**src/rtl/disp_sched_pkg.sv**
```systemverilog
// Shared types and constants for the display-channel scheduler.
package disp_sched_pkg;

    localparam int NUM_CH = 8;
    localparam int CH_W   = 3;

    typedef enum logic [1:0] {
        IDLE   = 2'd0,
        DWELL  = 2'd1,
        MANUAL = 2'd2
    } sched_state_e;

endpackage

```
**src/rtl/rr_next_ch.sv**
```systemverilog
// Combinational round-robin finder over the channel mask.
// incl=1 searches from cur itself; incl=0 searches strictly after cur and
// only lands back on cur when cur is the sole set bit.
module rr_next_ch
    import disp_sched_pkg::*;
(
    input  logic [CH_W-1:0]   cur,
    input  logic [NUM_CH-1:0] mask,
    input  logic              incl,
    output logic [CH_W-1:0]   nxt,
    output logic              found
);

    logic [CH_W-1:0] idx;

    // Walk the eight positions starting at cur (or cur+1), wrapping 7->0,
    // and keep the first one whose mask bit is set.
    always_comb begin
        nxt   = cur;
        found = 1'b0;
        idx   = cur;
        for (int i = 0; i < NUM_CH; i++) begin
            idx = cur + CH_W'(i) + (incl ? CH_W'(0) : CH_W'(1));
            if (!found && mask[idx]) begin
                nxt   = idx;
                found = 1'b1;
            end
        end
    end

endmodule

```
**src/rtl/disp_chan_sched.sv**
```systemverilog
// Round-robin display-channel scheduler driving the 8x32 display mux select.
// Optional build macro: DISP_SCHED_SKIP_EN -- when defined, only requesting
// channels are visited; when undefined, req is ignored and all 8 channels
// are visited in order.
module disp_chan_sched
    import disp_sched_pkg::*;
#(
    parameter int DWELL_CYCLES = 100_000_000,
    parameter int CNT_W        = 27
) (
    input  logic              clk,
    input  logic              rst,
    input  logic              en,
    input  logic              manual,
    input  logic [CH_W-1:0]   sel_in,
    input  logic [NUM_CH-1:0] req,
    input  logic              next,
    output logic [CH_W-1:0]   sel,
    output logic              sel_valid,
    output logic              switch_pulse
);

    localparam logic [CNT_W-1:0] CNT_LAST = CNT_W'(DWELL_CYCLES - 1);

    sched_state_e      state_q, state_d;
    logic [CH_W-1:0]   sel_q, sel_d;
    logic              valid_q, valid_d;
    logic              pulse_q, pulse_d;
    logic [CNT_W-1:0]  cnt_q, cnt_d;

    logic [NUM_CH-1:0] mask;
    logic              curDropped;
    logic              searchIncl;
    logic [CH_W-1:0]   rrNxt;
    logic              rrFound;
    logic              advance;

`ifdef DISP_SCHED_SKIP_EN
    assign mask       = req;
    assign curDropped = ~req[sel_q];
`else
    logic unusedReq;
    assign unusedReq  = ^req;
    assign mask       = {NUM_CH{1'b1}};
    assign curDropped = 1'b0;
`endif

    // Leaving IDLE may land on the current channel; advancing from DWELL
    // must move past it.
    assign searchIncl = (state_q == IDLE);

    rr_next_ch uRrNext (
        .cur   (sel_q),
        .mask  (mask),
        .incl  (searchIncl),
        .nxt   (rrNxt),
        .found (rrFound)
    );

    // Any single advance reason, or several at once, yields one step.
    assign advance = (cnt_q == CNT_LAST) || next || curDropped;

    // Next-state logic: en=0 freezes everything, manual beats any advance,
    // and the strobe fires on a changed sel or a rising sel_valid.
    always_comb begin
        state_d = state_q;
        sel_d   = sel_q;
        valid_d = valid_q;
        cnt_d   = cnt_q;
        pulse_d = 1'b0;
        if (en) begin
            unique case (state_q)
                IDLE: begin
                    if (manual) begin
                        state_d = MANUAL;
                        sel_d   = sel_in;
                        valid_d = 1'b1;
                        cnt_d   = '0;
                    end else if (rrFound) begin
                        state_d = DWELL;
                        sel_d   = rrNxt;
                        valid_d = 1'b1;
                        cnt_d   = '0;
                    end else begin
                        valid_d = 1'b0;
                    end
                end
                DWELL: begin
                    if (manual) begin
                        state_d = MANUAL;
                        sel_d   = sel_in;
                        valid_d = 1'b1;
                        cnt_d   = '0;
                    end else if (advance) begin
                        cnt_d = '0;
                        if (rrFound) begin
                            sel_d = rrNxt;
                        end else begin
                            state_d = IDLE;
                            valid_d = 1'b0;
                        end
                    end else begin
                        cnt_d = cnt_q + CNT_W'(1);
                    end
                end
                MANUAL: begin
                    cnt_d = '0;
                    if (manual) begin
                        sel_d   = sel_in;
                        valid_d = 1'b1;
                    end else begin
                        state_d = IDLE;
                        valid_d = 1'b0;
                    end
                end
                default: begin
                    state_d = IDLE;
                    valid_d = 1'b0;
                    cnt_d   = '0;
                end
            endcase
            pulse_d = (sel_d != sel_q) || (valid_d && !valid_q);
        end
    end

    // State, select, valid, strobe and dwell counter registers.
    always_ff @(posedge clk or posedge rst) begin
        if (rst) begin
            state_q <= IDLE;
            sel_q   <= '0;
            valid_q <= 1'b0;
            pulse_q <= 1'b0;
            cnt_q   <= '0;
        end else begin
            state_q <= state_d;
            sel_q   <= sel_d;
            valid_q <= valid_d;
            pulse_q <= pulse_d;
            cnt_q   <= cnt_d;
        end
    end

    assign sel          = sel_q;
    assign sel_valid    = valid_q;
    assign switch_pulse = pulse_q;

endmodule
```
**config.mk**
```make
export PLATFORM = ihp-sg13g2
export DESIGN_NAME = disp_chan_sched
export DESIGN_NICKNAME = d
export VERILOG_FILES = /design/src/rtl/disp_sched_pkg.sv /design/src/rtl/rr_next_ch.sv /design/src/rtl/disp_chan_sched.sv
export SDC_FILE = /design/constraint.sdc
export NUM_CORES = 1
export LEC_CHECK = 0
export BUFFER_PORTS_ARGS = -buffer_cell sg13g2_buf_2
export CORE_ASPECT_RATIO = 1.1
export CORE_MARGIN = 35
export CORE_UTILIZATION = 35
export CTS_CLUSTER_DIAMETER = 40
export DETAILED_ROUTE_END_ITERATION = 10
export GPL_TIMING_DRIVEN = 0
export MAX_ROUTING_LAYER = Metal4
export PLACE_DENSITY_LB_ADDON = 0.15
export SLEW_MARGIN = 0
export SYNTH_ARGS = -nofsm -noshare
export SYNTH_HDL_FRONTEND = slang
export SYNTH_HIERARCHICAL = 1
export SYNTH_SLANG_ARGS = --single-unit
```
**constraint.sdc**
```tcl
create_clock -name clk -period 2.41 [get_ports clk]
set_input_delay 0.241 -clock clk [delete_from_list [all_inputs] [get_ports clk]]
set_output_delay 0.241 -clock clk [all_outputs]
set_load 0.005 [all_outputs]
```
# Word-level counts from Yosys, hierarchy flattened
# Memory sizes are Yosys's and may differ from the RTL's.
# Index checks and enable logic that the tools add are counted.
# totals
output_inout_bits,5
memories,8
mem_bits_ro,64
ff_bits,34
mem_bits_rw,0
latch_bits,0
inputBits,16
elab_cells,119
# op_classes
n_eq_ne,8
n_reduce_logical,21
n_shift,0
bitwise,0
mux,53
n_lt_le_gt_ge,8
div_mod_pow,0
n_mul,0
n_addsub,16
# mem_list
name,words,word_bits,read_ports,rd_clocked_by_memory_dff,write_ports,line,text
(no name shown),8,1,1,0,0,rr_next_ch.sv:24,if (!found && mask[idx]) begin
(no name shown),8,1,1,0,0,rr_next_ch.sv:24,
(no name shown),8,1,1,0,0,rr_next_ch.sv:24,
(no name shown),8,1,1,0,0,rr_next_ch.sv:24,
(no name shown),8,1,1,0,0,rr_next_ch.sv:24,
(no name shown),8,1,1,0,0,rr_next_ch.sv:24,
+2 memories,-,-,-,-,-,-,
# ops
cell,n
2-to-1 mux 27 bit,4
case mux 27 bit (2 select lines),1
2-to-1 mux 3 bit,14
"< comparator 3 x 4 -> 1 bit, second input constant",8
"adder 27 x 1 -> 27 bit, second input constant",1
"== test 27 bit, second input constant",1
2-to-1 mux 1 bit,25
adder 3 bit,8
"adder 3 bit, second input constant",4
2-to-1 mux 2 bit,6
"inequality test 3 bit, second input constant",3
case mux 3 bit (3 select lines),1
logical AND 1 bit,8
logical NOT 1 bit,8
"adder 3 x 2 -> 3 bit, second input constant",2
case mux 2 bit (3 select lines),1
AND reduction 5 bit,1
"adder 3 x 1 -> 3 bit, second input constant",1
inequality test 3 bit,1
case mux 1 bit (3 select lines),1
"== test 2 x 1 -> 1 bit, second input constant",1
"== test 2 bit, second input constant",1
logical NOT 2 bit,1
logical OR 1 bit,2
2 further kinds,2

# Logic depth before layout (Yosys ltp)
# Gate-level depths: netlist (run 1).
# logic_depth
depth_word,35
mapped_depth,18
depth_no_buf,16

# By module
# Netlist (run 1), hierarchy kept.
# modules_own_cells
mod,seq_area_each_um2,cells_each,area_per_inst_um2,instances
disp_chan_sched,1665.6,216,3483.6,1
rr_next_ch,0.0,145,1825.1,1

# Worst setup path after synthesis (run 1)
# No wires, ideal clock.
# synth_path
path_kind,reg2reg
startpoint,reg state_q[0]
endpoint,"reg pulse_q, in the netlist switch_pulse"
n_path_buf,2
t_required_ps,2283
t_arrival_ps,1741
setup_ps,127
stages_incl_launch_ff,15
synth_period_minus_slack_ps,1868
slack_ps,542
path_cell_list,dfrbpq_1 nor2_1 xor2_1 buf_4 buf_1 o21ai_1 a221oi_1 nor3_1 mux2_1 a22oi_1 o21ai_1 nor3_1 o21ai_1 o21ai_1 nand3_1
# synth_via
elab_chain_len,35
word_cells_on_any_way,75
cone_classes,add/sub (8); eq/ne (3); mux (39); reduce/logical (17); memory (8)
# synth_rtl
item,line,text
"start, declared",disp_chan_sched.sv:25,"sched_state_e state_q, state_d;"
"start signal, assigned",disp_chan_sched.sv:135,state_q <= state_d;
logical NOT 2 bit *,disp_chan_sched.sv:50,assign searchIncl = (state_q == IDLE);
named net searchIncl,disp_chan_sched.sv:33,logic searchIncl;
2-to-1 mux 1 bit *,rr_next_ch.sv:23,idx = cur + CH_W'(i) + (incl ? CH_W'(0) : CH_W'(1));
adder 3 bit,rr_next_ch.sv:23,
memory read (8 x 1 bit),-,
2-to-1 mux 1 bit (not written as such),rr_next_ch.sv:24,
2-to-1 mux 1 bit,rr_next_ch.sv:24,
logical NOT 1 bit,rr_next_ch.sv:24,
[20 not listed],-,
named net rrNxt[0],disp_chan_sched.sv:34,logic [CH_W-1:0] rrNxt;
[1 not listed],-,
2-to-1 mux 3 bit,disp_chan_sched.sv:94,end else if (advance) begin
2-to-1 mux 3 bit,disp_chan_sched.sv:89,if (manual) begin
case mux 3 bit (3 select lines) *,disp_chan_sched.sv:72,unique case (state_q)
2-to-1 mux 3 bit *,disp_chan_sched.sv:71,if (en) begin
inequality test 3 bit *,disp_chan_sched.sv:122,pulse_d = (sel_d != sel_q) || (valid_d && !valid_q);
logical OR 1 bit *,disp_chan_sched.sv:122,
2-to-1 mux 1 bit *,disp_chan_sched.sv:71,
named net pulse_d,disp_chan_sched.sv:28,"logic pulse_q, pulse_d;"
"end signal, assigned",disp_chan_sched.sv:138,pulse_q <= pulse_d;
"end, declared",disp_chan_sched.sv:28,
# Mark *: on every way through the listed nets, which the timed path passes. The rest lies on a longest branch. The select of a mux whose other input is x is not followed.
# A chain may end at the register's enable or synchronous reset.

# Worst setup path after layout (run 1)
# layout_path
startpoint,"reg sel_q[0], in the netlist sel[0]"
endpoint,"reg pulse_q, in the netlist switch_pulse"
# layout_via
elab_chain_len,33
word_cells_on_any_way,79
cone_classes,add/sub (15); eq/ne (1); mux (39); reduce/logical (16); memory (8)
# layout_rtl
item,line,text
"start, declared",disp_chan_sched.sv:26,"logic [CH_W-1:0] sel_q, sel_d;"
"start signal, assigned",disp_chan_sched.sv:136,sel_q <= sel_d;
branches (longest 24 deep; another with adder 3 x 1 -> 3 bit),-,
2-to-1 mux 3 bit *,rr_next_ch.sv:24,
named net rrNxt[0],disp_chan_sched.sv:34,
2-to-1 mux 3 bit *,"disp_chan_sched.sv:79, disp_chan_sched.sv:96",
2-to-1 mux 3 bit,disp_chan_sched.sv:94,
2-to-1 mux 3 bit,disp_chan_sched.sv:89,
case mux 3 bit (3 select lines) *,disp_chan_sched.sv:72,
2-to-1 mux 3 bit *,disp_chan_sched.sv:71,
inequality test 3 bit *,disp_chan_sched.sv:122,
logical OR 1 bit *,disp_chan_sched.sv:122,
2-to-1 mux 1 bit *,disp_chan_sched.sv:71,
named net pulse_d,disp_chan_sched.sv:28,
# Mark *: on every way through the listed nets, which the timed path passes. The select of a mux whose other input is x is not followed.

==> results of run 1 <==
layer usage:
layer,up-vias,global-route usage,part of all wire,wire length [µm]
Metal5,-,-,0,0
Metal1,1404,-,-,-
Metal2,1162,0.0900,0.57,5610
Metal3,37,0.0552,0.41,4020
Metal4,0,0,0.014,133
state kept, by name (all words and copies together) (netlist names):
register / count
cnt_q: 27
state_q: 2
switch_pulse: 1
sel: 3
sel_valid: 1
kinds of logic (layout without fill, tap and decap cells):
kind of cell / count (synthesis) / after routing / synth area share
xor+xnor: 35 / 35 / 0.0957
buf+inv: 37 / 85 / 0.0530
flops: 34 / 34 / 0.314
compound gates: 60 / 60 / 0.119
other cells: 1 / 26 / 0.00137
simple gates: 158 / 158 / 0.270
mux: 36 / 36 / 0.148
power by group:
group	total (W)	internal, W	switching [W]
clock	0.000284	0.000144	0.000139
sequential	0.000855	0.000822	0.0000334
combinational	0.00198	0.000988	0.000992
worst max-delay path: cells and delay by family, from the launching register on:
family,cells,cell delay (ps)
buffers and inverters,5,710
flip-flops,1,240
AO/OA/AOI/OAI,6,560
AND/OR/NAND/NOR,3,300
XOR/XNOR,1,120
multiplexers,1,160
how the worst max path moves through the flow:
stage	start	end	slack, ps
after floorplan	state_q[0]$_DFFE_PP0P_	switch_pulse$_DFF_PP0_	540
after global placement	state_q[0]$_DFFE_PP0P_	switch_pulse$_DFF_PP0_	100
after detailed placement	state_q[0]$_DFFE_PP0P_	switch_pulse$_DFF_PP0_	-220
after CTS	sel[0]$_DFFE_PP0P_	switch_pulse$_DFF_PP0_	20
after global routing	sel[0]$_DFFE_PP0P_	switch_pulse$_DFF_PP0_	10
final	sel[0]$_DFFE_PP0P_	switch_pulse$_DFF_PP0_	200
what timing repair did:
action / CTS / global route
setup buffers: 1 / 3
resized for setup: 2 / 4
setup endpoints to repair: 2 / 2
pin swaps: 1 / 2
synthesized netlist by cell type:
master / number / area share
a21oi_1: 12 / 0.021
tiehi: 1 / 0.0014
or4_2: 1 / 0.0031
nand3_1: 16 / 0.027
mux2_1: 23 / 0.079
xor2_1: 19 / 0.052
nor3_2: 3 / 0.0092
nor2_1: 45 / 0.062
nand2_1: 30 / 0.041
a221oi_1: 7 / 0.019
buf_8: 2 / 0.0089
or4_1: 1 / 0.0027
nor4_1: 4 / 0.0082
a22oi_1: 6 / 0.012
nand3b_1: 4 / 0.0096
or2_2: 1 / 0.0021
dfrbpq_1: 34 / 0.31
buf_4: 3 / 0.0082
nor3_1: 7 / 0.012
and3_1: 5 / 0.012
xnor2_1: 16 / 0.044
and4_1: 4 / 0.011
or2_1: 4 / 0.0068
mux4_1: 6 / 0.043
buf_1: 5 / 0.0068
nand2_2: 2 / 0.0041
nand2b_2: 1 / 0.0027
a21o_1: 7 / 0.017
nor2b_1: 3 / 0.0051
and2_1: 7 / 0.012
o21ai_1: 26 / 0.044
mux2_2: 7 / 0.026
or3_1: 1 / 0.0024
nand2b_1: 12 / 0.021
nor4_2: 1 / 0.0041
a21oi_2: 2 / 0.0055
inv_1: 25 / 0.026
buf_2: 2 / 0.0034
nand4_1: 6 / 0.012
area by class of cell:
class | count | area (µm²) | share of cell area
Sequential cell | 34 | 1670 | 0.281
Multi-Input combinational cell | 289 | 3360 | 0.566
Timing Repair Buffer | 33 | 272 | 0.0459
Clock inverter | 6 | 32.7 | 0.00551
Clock buffer | 9 | 131 | 0.0220
Tie cell | 26 | 189 | 0.0318
Buffer | 12 | 145 | 0.0245
Inverter | 25 | 136 | 0.0229
per-stage QoR:
step | setup WS (ps) | hold WS, ps
CTS | 15.4 | 274
finish | 200 | 283
global placement | 95.3 | 312
global route | 11.0 | 289
floorplan | 542 | 298
detailed placement | -219 | 318
==> results.yml, run 1 <==
floorplan:
  rows: 33
  die_y_um: 199
  pin_count: 21
  dieArea_um2: 37300
  core_um2: 14600
  nWellTaps: 0
  die_w_um: 187
  initial_utilization: 0.363
worst_setup_path:
  r2r_start: "sel[0]$_DFFE_PP0P_"
  cp.arrival_ps: 2310
  setup.worst_path.end_class: "flop"
  reg2reg_depth: 16
  slowest_stage: "dfrbpq_1"
  path_class: "flop to flop"
  rr_endpoint: "switch_pulse$_DFF_PP0_"
  cp_cell_sequence: "buf_2 -> xor2_1 -> buf_4 -> buf_2 -> buf_1 -> buf_4 -> o21ai_1 -> a221oi_1 -> nor3_1 -> mux2_1 -> a22oi_1 -> o21ai_1 -> nor3_1 -> o21ai_1 -> o21ai_1 -> nand3_1"
  crit_fanout: 8
  rrSetupSlack_ps: 200
  crit_top_cell: "o21ai_1"
  cpPeakStageDelay_ps: 240
  required_ps: 2510
  critPathLaunchType: "flop"
layout:
  layout.nets: 446
  syn_to_final_growth_pct: 11.7
  design_area_um2: 5930
  n_antenna_cell: 0
  mostFrequentLayoutCell: "nor2_1"
  final_cells: 434
  drive_gt1_frac: 0.118
  fin_util: 0.406
  final_cell_mix: "44 x nor2_1, 33 x dfrbpq_1, 31 x inv_1"
  n_fill_cell: 944
timing:
  final-max-slew-violation-count: 0
  maxSlewHeadroom: 0.859
  clock-skew-final_ps: 4.91
  drv_fanout: 0
  fin_crit_sh: 0.917
  worst_slew_pin_slew_ps: 353
  grt_setup_unrepaired: "false"
  fin_crit_ps: 2210
  fin_tns_setup_ps: 0
  clock.fmax_mhz: 452
  hold_viol: 0
  setup_viol: 0
route:
  routed_wl_um: 9770
  wl_per_cell_um: 22.5
  vias: 2603
  drc: 0
  dr.pass1.iters: 4
  ant_nets: 0
  drt_first_iter_violations: 124
  viasPerCell: 6.00
clock_network:
  cts_hold_buffers: 0
  clk_pin_slew_worst_paths_ps: 40
  cts_root_buffer: "buf_4"
  cts_buffer_depth: 2
  cts_tree: "built"
  h-tree-depth: 3
  clkSinkCount: 34
  insertion_delay_ps: 220
  cts_buffers: 9
pwr:
  leakagePower_nw: 561
  power_w: 0.00312
  peakVddDrop_mv: 15.5
  power.density_nw_per_um2: 526
placement:
  placed_cell_area_um2: 5720
  hpwlAfterDp_um: 7470
  placed_cells: 415
  numPortBuffers: 12
  place_congestion: 0.568
synth:
  avgSynthCellArea_um2: 14.7
  yosysUniqueCellTypes: 39
  syn_area_um2: 5310
  postSynthCellCount: 361
  seq_area_frac_synth: 0.314
  yosysWarnings: 4
  synth_seq_cells: 34
hold_path:
  whs_endpoint: "state_q[1]$_DFFE_PP0P_"
  min_path_type: "input port to flop"
  min_path_cells: 3
  hold_start: "en"
outcome:
  status: "finished clean"
global_routing:
  grt-ovfl-total: 0
  grt_pass1_wl_um: 15800
  grt_max_degree: 10
  antenna_found_initial: 0
  grt_pass1_vias: 2633
  track_usage: 0.0490
flow_run:
  drv_cap: 0
Note: power is estimated with default switching activity, not from simulation.
==> run 2, diff against run 1 <==
clock period = 2.7 ns   (was 2.41 ns; I/O delays follow)
==> results.yml, run 2 (synthesis results as in run 1) <==
outcome:
  status: "finished clean"
route:
  ant_nets: 0
  drc: 0
  dr.pass1.iters: 4
  wl_per_cell_um: 22.4
  viasPerCell: 6.00
  routed_wl_um: 9650
  drt_first_iter_violations: 96
  vias: 2582
timing:
  worst_slew_pin_slew_ps: 353
  grt_setup_unrepaired: "false"
  fin_tns_setup_ps: 0
  hold_viol: 0
  maxSlewHeadroom: 0.859
  clock.fmax_mhz: 416
  setup_viol: 0
  fin_crit_sh: 0.890
  clock-skew-final_ps: 4.86
  fin_crit_ps: 2400
  drv_fanout: 0
  final-max-slew-violation-count: 0
worst_setup_path:
  path_class: "flop to flop"
  crit_fanout: 8
  startpoint: "state_q[0]$_DFFE_PP0P_"
  rr_endpoint: "switch_pulse$_DFF_PP0_"
  r2r_start: "state_q[0]$_DFFE_PP0P_"
  critPathLaunchType: "flop"
  cp.arrival_ps: 2500
  setup.worst_path.end_class: "flop"
  critPathCapture: "switch_pulse$_DFF_PP0_"
  rrSetupSlack_ps: 300
  required_ps: 2800
  reg2reg_depth: 16
clock_network:
  insertion_delay_ps: 220
  cts_buffers: 9
  clkSinkCount: 34
  clk_pin_slew_worst_paths_ps: 40
  cts_buffer_depth: 2
  cts_hold_buffers: 0
  postCtsResizedCells: 0
  cts_setup_buffers: 0
  cts_root_buffer: "buf_4"
  h-tree-depth: 3
  cts_tree: "built"
global_routing:
  grt_pass1_wl_um: 15700
  grt_util_metal2: 0.0896
  track_usage: 0.0487
  grt-ovfl-total: 0
  gr-usage-metal4: 0
  top_usage_layer: "Metal2"
  antenna_found_initial: 0
  grt_max_degree: 10
  gr-usage-metal3: 0.0547
  grt_pass1_vias: 2626
floorplan:
  nWellTaps: 0
  rows: 33
  die_w_um: 187
  initial_utilization: 0.363
  die_y_um: 199
  dieArea_um2: 37300
  pin_count: 21
  core_um2: 14600
layout:
  n_fill_cell: 947
  final_cell_mix: "44 x nor2_1, 34 x dfrbpq_1, 31 x inv_1"
  seqCellArea_um2: 1670
  max_flop_register: "cnt_q"
  largest_register_ffs: 27
  fin_util: 0.403
  drive_gt1_frac: 0.112
  layout.nets: 442
  multi_input_area_um2: 3360
  syn_to_final_growth_pct: 11.0
  n_antenna_cell: 0
  mostFrequentLayoutCell: "nor2_1"
placement:
  place_congestion: 0.568
  hpwlAfterDp_um: 7470
  numPortBuffers: 12
flow_run:
  drv_cap: 0
hold_path:
  min_path_type: "input port to flop"
pwr:
  power_w: 0.00276
  peakVddDrop_mv: 7.17
  leakagePower_nw: 563
  power.density_nw_per_um2: 468
-- run 2: critical path, cell delays in order (launching register included) --
cell and delay [ps]:
dfrbpq_1 260, nor2_2 200, xor2_1 150, buf_4 110, buf_1 210, buf_1 160, buf_2 160, o21ai_1 70
a221oi_1 120, nor3_1 70, mux2_1 160, a22oi_1 90, o21ai_1 100, nor3_1 160, o21ai_1 90, o21ai_1 100
nand3_1 70
-- run 2: cell type report --
cell class,count,share of cell area
Clock buffer,9,0.0222
Buffer,12,0.0246
Multi-Input combinational cell,289,0.570
Inverter,25,0.0231
Tie cell,26,0.0320
Timing Repair Buffer,29,0.0397
Sequential cell,34,0.283
Clock inverter,6,0.00554
-- run 2: layer usage --
metal   vias to the layer above  routed length (µm)
Metal1                     1396                   -
Metal2                     1149                5430
Metal3                       37                3990
Metal4                        0                 225
Metal5                        -                   0
-- run 2: metrics by stage --
| step | std cells | setup WS [ps] | hold WS (ps) | area [µm²] |
|---|---|---|---|---|
| after global routing | 430 | 48.7 | 318 | 5890 |
| after CTS | 430 | 51.6 | 303 | 5890 |
| after floorplan | 386 | 832 | 298 | 5490 |
| final | 430 | 298 | 312 | 5890 |
| after detailed placement | 415 | 70.5 | 318 | 5720 |
| after global placement | 398 | 385 | 312 | 5600 |
-- run 2: worst min-delay path by stage --
stage,from,endpoint,depth (start not counted)
floorplan,cnt_q[24]$_DFFE_PP0P_,cnt_q[24]$_DFFE_PP0P_,2
global placement,cnt_q[24]$_DFFE_PP0P_,cnt_q[24]$_DFFE_PP0P_,2
detailed placement,cnt_q[24]$_DFFE_PP0P_,cnt_q[24]$_DFFE_PP0P_,2
CTS,en,state_q[1]$_DFFE_PP0P_,3
global route,en,state_q[1]$_DFFE_PP0P_,3
finish,en,state_q[1]$_DFFE_PP0P_,3
-- run 2: power by group --
| part | total (W) | switching (W) | internal [W] |
|---|---|---|---|
| combinational | 0.00174 | 0.000876 | 0.000865 |
| clock | 0.000253 | 0.000124 | 0.000129 |
| sequential | 0.000761 | 0.0000286 | 0.000733 |
| total | 0.00276 | 0.00103 | 0.00173 |
==> run 3, diff against run 2 <==
CORE_UTILIZATION = 46   (was 35)
==> results.yml, run 3 (synthesis results as in run 1) <==
route:
  drt_first_iter_violations: 102
  viasPerCell: 6.10
  vias: 2621
  routed_wl_um: 9400
  dr.pass1.iters: 4
  drc: 0
  wl_per_cell_um: 21.9
  ant_nets: 0
layout:
  seqCellArea_um2: 1670
  max_flop_register: "cnt_q"
  fin_util: 0.525
  largest_register_ffs: 27
  mostFrequentLayoutCell: "nor2_1"
  syn_to_final_growth_pct: 10.9
  final_cells: 430
  n_fill_cell: 644
  design_area_um2: 5890
  multi_input_area_um2: 3360
  drive_gt1_frac: 0.109
  layout.nets: 442
  final_cell_mix: "44 x nor2_1, 34 x dfrbpq_1, 31 x inv_1"
  n_antenna_cell: 0
pwr:
  p_int_w: 0.00172
  power.density_nw_per_um2: 467
  swShare: 0.372
  clkPwrFrac: 0.092
  power_w: 0.00275
  peakVddDrop_mv: 6.16
  p_sw_w: 0.00102
  pwr-share-comb: 0.632
  leakagePower_nw: 357
  pwr-share-seq: 0.276
floorplan:
  pin_count: 21
  die_w_um: 172
  dieArea_um2: 31500
  initial_utilization: 0.474
  rows: 29
  core_um2: 11200
  nWellTaps: 0
  die_y_um: 183
global_routing:
  antenna_found_initial: 0
  grt_max_degree: 10
  track_usage: 0.0573
  grt_pass1_vias: 2718
  grt_pass1_wl_um: 15600
  grt-ovfl-total: 0
clock_network:
  h-tree-depth: 3
  clkSinkCount: 34
  clk_pin_slew_worst_paths_ps: 40
  insertion_delay_ps: 220
  postCtsResizedCells: 0
  cts_buffers: 9
  cts_setup_buffers: 0
  cts_tree: "built"
  cts_root_buffer: "buf_4"
  cts_hold_buffers: 0
  cts_buffer_depth: 2
worst_setup_path:
  path_class: "flop to flop"
  critPathLaunchType: "flop"
  slowest_stage: "dfrbpq_1"
  crit_fanout: 8
  cpLargestDelayFamily: "buffers and inverters"
  setup.worst_path.end_class: "flop"
  required_ps: 2800
  cpPeakStageDelay_ps: 260
  cp_cell_sequence: "nor2_2 -> xor2_1 -> buf_4 -> buf_1 -> buf_1 -> buf_1 -> o21ai_1 -> a221oi_1 -> nor3_1 -> mux2_1 -> a22oi_1 -> o21ai_1 -> nor3_1 -> o21ai_1 -> o21ai_1 -> nand3_1"
  cp.arrival_ps: 2580
  crit_buf_inv: 4
  crit_top_cell: "o21ai_1"
timing:
  fin_crit_ps: 2480
  setup_viol: 0
  clock-skew-final_ps: 6.73
  maxSlewHeadroom: 0.855
  fin_tns_setup_ps: 0
  fin_crit_sh: 0.918
  hold_viol: 0
  drv_fanout: 0
  worst_slew_pin_slew_ps: 364
  clock.fmax_mhz: 403
  final-max-slew-violation-count: 0
placement:
  numPortBuffers: 12
  place_congestion: 0.570
  placed_cell_area_um2: 5720
  hpwlAfterDp_um: 7250
  placed_cells: 415
outcome:
  status: "finished clean"
hold_path:
  min_path_type: "input port to async pin"
flow_run:
  drv_cap: 0
==> run 3: cell count changes in the layout (fill, tap and decap cells not counted) <==
cell   change
buf_1      +1
buf_2      -1
==> run 3: worst reg2reg max path, delay by kind of cell, from the launching register on <==
family	cells	stage delay, ps
buffers and inverters	4	710
AOI/OAI and AO/OA	6	570
and+or+nand+nor	4	500
DFF	1	260
muxes	1	170
xor gates and xnor gates	1	150
==> run 3: area by class of cell <==
class / instances / share of cell area
buffer: 12 / 0.0246
clock buffer: 9 / 0.0222
clock inverter: 6 / 0.00555
inverter: 25 / 0.0231
multi-input combinational: 289 / 0.570
sequential: 34 / 0.283
tie: 26 / 0.0320
timing repair buffer: 29 / 0.0394
==> run 3: power by group through the flow <==
stage	Sequential, W	Combinational, W	Clock (W)
3_3_place_gp	0.000775	0.00158	0
3_5_place_dp	0.000766	0.00161	0
2_1_floorplan	0.000767	0.00139	0
6_report	0.000758	0.00174	0.000254
5_1_grt	0.000763	0.00188	0.000284
4_1_cts	0.000757	0.00162	0.000262
==> run 3: worst paths after layout <==
path / startpoint / endpoint / slack (ps) / depth (start not counted)
worst max-delay path: state_q[0]$_DFFE_PP0P_ / switch_pulse$_DFF_PP0_ / 220 / 16
worst min-delay path: rst / switch_pulse$_DFF_PP0_ / 320 / 2
worst max register to register: state_q[0]$_DFFE_PP0P_ / switch_pulse$_DFF_PP0_ / 220 / 16
worst min register to register: cnt_q[24]$_DFFE_PP0P_ / cnt_q[24]$_DFFE_PP0P_ / 330 / 2
max in group asynchronous: rst / cnt_q[12]$_DFFE_PP0P_ / 1660 / 5
min in group clk: en / state_q[1]$_DFFE_PP0P_ / 320 / 3
==> run 3: metrics by stage <==
stage	hold slack (ps)	worst slack, ps
2_1_floorplan	298	832
3_3_place_gp	309	437
3_5_place_dp	316	129
4_1_cts	301	106
5_1_grt	299	-12.9
6_report	316	220
==> run 3: metal layers <==
| metal | wire [µm] | GRT usage | up-vias |
|---|---|---|---|
| Metal5 | 0 | - | - |
| Metal4 | 141 | 0 | 0 |
| Metal3 | 3790 | 0.0634 | 36 |
| Metal2 | 5470 | 0.107 | 1182 |
| Metal1 | - | - | 1403 |
